$ cat src/rtl/line_pkg.sv
// Constants and types shared by the line-buffered UART transmit path.
package line_pkg;

   localparam logic [7:0]  CH_LF = 8'h0A;
   localparam logic [7:0]  CH_CR = 8'h0D;
   localparam logic [23:0] DEFAULT_CLOCKS_PER_BAUD = 24'd868;

   typedef enum logic [1:0] {IDLE, START, DATA, STOP} ser_state_t;

   function automatic logic is_eol(input logic [7:0] ch);
      return (ch == CH_LF) || (ch == CH_CR);
   endfunction

endpackage

$ cat src/rtl/uart_serializer.sv
// 8N1 UART serializer: takes one byte per i_stb while idle, drives a registered tx line.
// state | meaning
// IDLE  | line high, accepts i_stb
// START | start bit, line low
// DATA  | eight data bits, LSB first
// STOP  | stop bit, line high, then IDLE
module uart_serializer
   import line_pkg::*;
#(
   parameter logic [23:0] CLOCKS_PER_BAUD = DEFAULT_CLOCKS_PER_BAUD
) (
   input  logic       i_clk,
   input  logic       i_reset_n,
   input  logic       i_stb,
   input  logic [7:0] i_data,
   output logic       o_idle,
   output logic       o_uart_tx
);

   localparam logic [23:0] BAUD_RELOAD = CLOCKS_PER_BAUD - 24'd1;

   ser_state_t  state, state_next;
   logic [23:0] baud_cnt, baud_cnt_next;
   logic [2:0]  bit_idx, bit_idx_next;
   logic [7:0]  shreg, shreg_next;
   logic        tx_next;
   logic        baud_tc;

   assign baud_tc = (baud_cnt == 24'd0);
   assign o_idle  = (state == IDLE);

   always_ff @(posedge i_clk or negedge i_reset_n) begin
      if (!i_reset_n) begin
         state     <= IDLE;
         baud_cnt  <= '0;
         bit_idx   <= '0;
         shreg     <= '0;
         o_uart_tx <= 1'b1;
      end else begin
         state     <= state_next;
         baud_cnt  <= baud_cnt_next;
         bit_idx   <= bit_idx_next;
         shreg     <= shreg_next;
         o_uart_tx <= tx_next;
      end
   end

   always_comb begin
      state_next    = state;
      baud_cnt_next = baud_cnt;
      bit_idx_next  = bit_idx;
      shreg_next    = shreg;
      tx_next       = o_uart_tx;
      case (state)
         IDLE: begin
            if (i_stb) begin
               state_next    = START;
               baud_cnt_next = BAUD_RELOAD;
               bit_idx_next  = '0;
               shreg_next    = i_data;
               tx_next       = 1'b0;
            end
         end
         START: begin
            if (baud_tc) begin
               state_next    = DATA;
               baud_cnt_next = BAUD_RELOAD;
               tx_next       = shreg[0];
            end else begin
               baud_cnt_next = baud_cnt - 24'd1;
            end
         end
         DATA: begin
            if (baud_tc) begin
               baud_cnt_next = BAUD_RELOAD;
               if (bit_idx == 3'd7) begin
                  state_next = STOP;
                  tx_next    = 1'b1;
               end else begin
                  bit_idx_next = bit_idx + 3'd1;
                  tx_next      = shreg[bit_idx_next];
               end
            end else begin
               baud_cnt_next = baud_cnt - 24'd1;
            end
         end
         STOP: begin
            if (baud_tc) begin
               state_next = IDLE;
            end else begin
               baud_cnt_next = baud_cnt - 24'd1;
            end
         end
         default: begin
            state_next = IDLE;
            tx_next    = 1'b1;
         end
      endcase
   end

endmodule

$ cat src/rtl/line_sender.sv
// Line-buffered UART transmitter: bytes wait in a FIFO until a line is committed
// (CR/LF, MAXLINE characters, or flush) and are then serialized as 8N1.
module line_sender
   import line_pkg::*;
#(
   parameter logic [23:0] CLOCKS_PER_BAUD = DEFAULT_CLOCKS_PER_BAUD,
   parameter int          LGFLEN          = 8,
   parameter int          MAXLINE         = 80
) (
   input  logic              i_clk,
   input  logic              i_reset_n,
   input  logic              i_wr,
   input  logic [7:0]        i_data,
   input  logic              i_flush,
   output logic              o_full,
   output logic [LGFLEN:0]   o_fill,
   output logic              o_busy,
   output logic              o_err,
   output logic              o_uart_tx
);

   localparam int              DEPTH     = 1 << LGFLEN;
   localparam logic [LGFLEN:0] FULL_FILL = (LGFLEN+1)'(DEPTH);
   localparam logic [LGFLEN:0] MAXLINE_W = (LGFLEN+1)'(MAXLINE);
   localparam logic [LGFLEN:0] ONE       = (LGFLEN+1)'(1);
   localparam logic [LGFLEN-1:0] PTR_ONE = LGFLEN'(1);

   logic [7:0]        mem [DEPTH];
   logic [LGFLEN-1:0] wr_ptr, rd_ptr;
   logic [LGFLEN:0]   fill, pend, cmt;
   logic [LGFLEN:0]   pend_next, cmt_next, commit_amt, pend_inc;
   logic              ser_idle, pop, accept;

   assign o_fill = fill;
   assign o_full = (fill == FULL_FILL);
   assign pop    = ser_idle && (cmt != '0);
   // A pop frees a slot in the same cycle, so a write into a full FIFO still lands.
   assign accept = i_wr && (!o_full || pop);
   assign o_busy = (cmt != '0) || !ser_idle;

   always_comb begin
      pend_inc   = pend + ONE;
      pend_next  = pend;
      commit_amt = '0;
      if (accept) begin
         if (is_eol(i_data) || (pend_inc == MAXLINE_W)) begin
            commit_amt = pend_inc;
            pend_next  = '0;
         end else begin
            pend_next = pend_inc;
         end
      end
      if (i_flush) begin
         commit_amt = commit_amt + pend_next;
         pend_next  = '0;
      end
      cmt_next = cmt - (pop ? ONE : '0) + commit_amt;
   end

   always_ff @(posedge i_clk or negedge i_reset_n) begin
      if (!i_reset_n) begin
         wr_ptr <= '0;
         rd_ptr <= '0;
         fill   <= '0;
         pend   <= '0;
         cmt    <= '0;
         o_err  <= 1'b0;
      end else begin
         if (accept) wr_ptr <= wr_ptr + PTR_ONE;
         if (pop)    rd_ptr <= rd_ptr + PTR_ONE;
         fill <= fill + (accept ? ONE : '0) - (pop ? ONE : '0);
         pend <= pend_next;
         cmt  <= cmt_next;
         if (i_wr && !accept) o_err <= 1'b1;
      end
   end

   always_ff @(posedge i_clk) begin
      if (accept) mem[wr_ptr] <= i_data;
   end

   uart_serializer #(
      .CLOCKS_PER_BAUD(CLOCKS_PER_BAUD)
   ) u_ser (
      .i_clk     (i_clk),
      .i_reset_n (i_reset_n),
      .i_stb     (pop),
      .i_data    (mem[rd_ptr]),
      .o_idle    (ser_idle),
      .o_uart_tx (o_uart_tx)
   );

endmodule

$ cat config.mk
export PLATFORM = ihp-sg13g2
export DESIGN_NAME = line_sender
export DESIGN_NICKNAME = d
export VERILOG_FILES = /design/src/rtl/line_pkg.sv /design/src/rtl/uart_serializer.sv /design/src/rtl/line_sender.sv
export SDC_FILE = /design/constraint.sdc
export NUM_CORES = 2
export LEC_CHECK = 0
export ABC_CLOCK_PERIOD_IN_PS = 2200
export BUFFER_PORTS_ARGS = -buffer_cell sg13g2_buf_2
export CORE_AREA = 30 30 633 636
export CTS_CLUSTER_DIAMETER = 200
export DETAILED_ROUTE_END_ITERATION = 10
export DIE_AREA = 0 0 663 666
export HOLD_SLACK_MARGIN = 0.15
export PLACE_DENSITY = 0.69
export SYNTH_ARGS = -nofsm -noshare
export SYNTH_HDL_FRONTEND = slang
export SYNTH_SLANG_ARGS = --single-unit
$ cat constraint.sdc
create_clock -name i_clk -period 2.2 [get_ports i_clk]
set_input_delay 0.33 -clock i_clk [delete_from_list [all_inputs] [get_ports i_clk]]
set_output_delay 0.33 -clock i_clk [all_outputs]
set_load 0.005 [all_outputs]
==> summary.txt <==
Global routing
  – Antenna violations before repair: 5
  – Grt total ovfl: 0
  – Vias in the first global route: 63300
  – First-pass GRT wire length: 522000 µm
  – All-Layer GR Usage: 10.2%
  – Largest net degree at the start of global routing: 17

Cells and area
  – Commonest non-fill, non-tap cell in the layout: dfrbpq_1
  – Nets: 9245
  – Finished Layout Cells: 9265
  – Antenna fix cells: 0
  – Syn-to-layout area delta: 22.8%
  – Share of cells above drive strength 1: 10.8%
  – Fillers: 16400
  – Most frequent cells in the layout: dfrbpq_1, mux2_1, tiehi, mux4_1, buf_1

Yosys
  – FF+latch count, synth: 2130
  – Sequential area share after synthesis: 57.8%
  – Synth cell types: 39
  – Synth Area per Inst: 28.0 µm²
  – Post-synthesis instance area: 0.181 mm²
  – Syn Inst Count: 6444
  – Ys flop type: dfrbpq_1
  – Yosys Warn Count: 1

Critical path
  – CP max FO: 4
  – CP Class: reg -> reg
  – Largest delay contributor family on the critical path: compound AO/OA/AOI/OAI gates
  – Worst Path Buf+Inv: 4
  – RR Startpoint: o_fill[8]
  – Critical-path cell list: nor2b_2 > nand4_1 > buf_1 > buf_8 > a22oi_1 > xnor2_1 > and2_2 > o21ai_1 > a221oi_1 > nor4_2 > buf_1 > inv_1 > a221oi_1 > o21ai_1 > xnor2_1
  – CP endpoint kind: flop
  – CP Data Arrival Time: 2.60 ns
  – Critical path origin: o_fill[8]
  – Crit-path slowest cell: nor4_2
  – Critical Path Source Type: flop
  – Max incr delay on CP: 0.21 ns
  – Worst path required time: 2.54 ns

Pwr
  – LEAKAGE: 10700 nW
  – Clock Power Share: 34.9%
  – Sw frac: 17.1%
  – Cell Int Power: 0.0893 W
  – Power Density: 486 mW/mm²
  – Switching pwr: 0.0184 W
  – Reg power frac: 55.6%
  – Comb power frac: 9.4%
  – Worst vdd rail ir drop: 18.0 mV

Die
  – Die area: 0.442 mm²
  – Ports: 25
  – Tap Count: 0
  – Die W: 663 µm
  – Starting Density: 49.6%
  – Die span in y: 666 µm
  – Core area: 0.364 mm²
  – Std cell rows: 160

Routing
  – Via density: 6.21
  – Total wire length: 358000 µm
  – Initial drt markers: 2477
  – Mean routed wirelength per cell: 38.7 µm
  – DRC viols: 0
  – Pre-antenna DRT Iters: 5
  – ANT nets after route: 0
  – Via count: 57500

Placed design
  – Port Buffer Count: 24
  – Gp weighted congestion: 0.477
  – Post-Place Cells: 8863
  – Hpwl dp: 267000 µm

Timing
  – Max Clock Skew: 0.0148 ns
  – Fin. max-slew vios: 0
  – Tcrit/Tclk final: 103%
  – Max-fanout violation count: 1
  – Peak Freq: 442 MHz
  – Hold_ws: 0.280 ns
  – Tmin final: 2.26 ns
  – Fin. Hold Viols: 0
  – Slew at the pin with the worst max-slew slack: 0.574 ns
  – Setup violators final: 1
  – Slew margin rel.: 77.1%
  – Setup ws final: -0.0610 ns
  – Setup total negative slack: -0.0610 ns
  – RSZ-0062 raised after global routing: true

Outcome
  – Outcome: complete, but fails checks
  – Failing checks: fanout limit, setup timing

Clock tree
  – Clock sinks: 2130
  – Num CTS Buffers: 348
  – Clock Latency Late Sink: 0.46 ns
  – Clock tree buffer depth: 4
  – Root Buffer: buf_16
  – Clk pin slew, worst setup/hold paths: 0.03 ns
  – CTS tree: built
  – # H-tree levels: 6

Hold path
  – Worst Hold Class: reg -> reg
  – Hold Path Origin: rd_ptr[3]

Job
  – Max-Cap Viols: 0
==> final cells by class <==
class,count,area [µm²],share of cell area (%)
flip-flops and latches,2130,104000,47.1
multi-input cells,3453,69700,31.4
clock buffers,382,17300,7.81
repair buffers,1219,15300,6.90
tie cells,2048,14900,6.70
inverters,33,181,0.0818
==> through the flow <==
step                cell area (µm²)  power [W]  utilization, %  setup WS [ns]
global placement             204000     0.0701            56.0         -0.170
detailed placement           204000     0.0704            56.0         -0.223
global route                 222000      0.110            60.9         -0.252
CTS                          222000      0.108            60.8        0.00214
floorplan                    196000     0.0670               -        0.00206
finish                       222000      0.108            60.9        -0.0610
==> final timing paths <==
path	cells past startpoint	slack, ns	to
min in group asynchronous	2	0.48	u_ser.state[0]
worst max register to register	15	-0.06	cmt[8]
max in group asynchronous	5	1.06	pend[1]
worst max-delay path	15	-0.06	cmt[8]
worst min register to register	1	0.28	rd_ptr[3]
worst min-delay path	1	0.28	rd_ptr[3]
==> state kept, by name, summed over array words and instances, names as in the netlist <==
name / count
pend: 9
u_ser.state: 2
u_ser.bit_idx: 3
rd_ptr: 8
o_fill: 9
u_ser.baud_cnt: 24
o_err: 1
u_ser.shreg: 8
cmt: 9
wr_ptr: 8
mem: 2048
u_ser.o_uart_tx: 1
==> Yosys cell counts, types with 13 or more instances <==
library cell | n | area, µm²
nand2_1 | 75 | 544
or2_1 | 13 | 118
nand3_1 | 25 | 227
inv_1 | 32 | 174
nand2b_1 | 14 | 127
nor2b_1 | 14 | 127
xor2_1 | 15 | 218
o21ai_1 | 45 | 408
buf_4 | 16 | 232
dfrbpq_1 | 2130 | 104000
xnor2_1 | 48 | 697
nor2_1 | 311 | 2260
mux4_1 | 679 | 25900
mux2_1 | 2059 | 37400
a22oi_1 | 17 | 184
buf_1 | 693 | 5030
nor3_1 | 22 | 200
a21oi_1 | 40 | 363
and2_1 | 17 | 154
buf_2 | 114 | 1030
==> logic make-up (layout without fill, tap and decap cells) <==
group | after synthesis | after routing | share of synthesized area (%)
other | 1 | 2048 | 0.00402
muxes | 2738 | 2738 | 35.0
xor gates and xnor gates | 63 | 63 | 0.506
AOI/OAI and AO/OA | 113 | 113 | 0.612
buffers and inverters | 860 | 1634 | 3.65
and+or+nand+nor | 539 | 539 | 2.44
DFF | 2130 | 2130 | 57.8
==> per-layer routing <==
metal,wire [µm],GRT usage (%),vias to the layer above
Metal5,655,0.0679,-
Metal4,5720,0.127,14
Metal3,164000,17.0,695
Metal2,188000,24.0,27300
Metal1,-,-,29500
==> what timing repair did <==
action | in CTS | in global routing
endpoints found under the hold margin | 38 | 0
setup endpoints to repair | 114 | 386
setup buffers | 2 | 12
resized for setup | 7 | 19
pin swaps | 7 | 19
hold buffers | 7 | 0
==> power by group through the flow <==
stage	sequential, W	combinational [W]	clock [W]
after floorplan	0.0597	0.00736	0
after global placement	0.0602	0.00989	0
after detailed placement	0.0603	0.0100	0
after CTS	0.0599	0.0101	0.0377
after global routing	0.0602	0.0109	0.0391
final	0.0599	0.0102	0.0376
No activity file was read; power rests on OpenSTA's default activity.
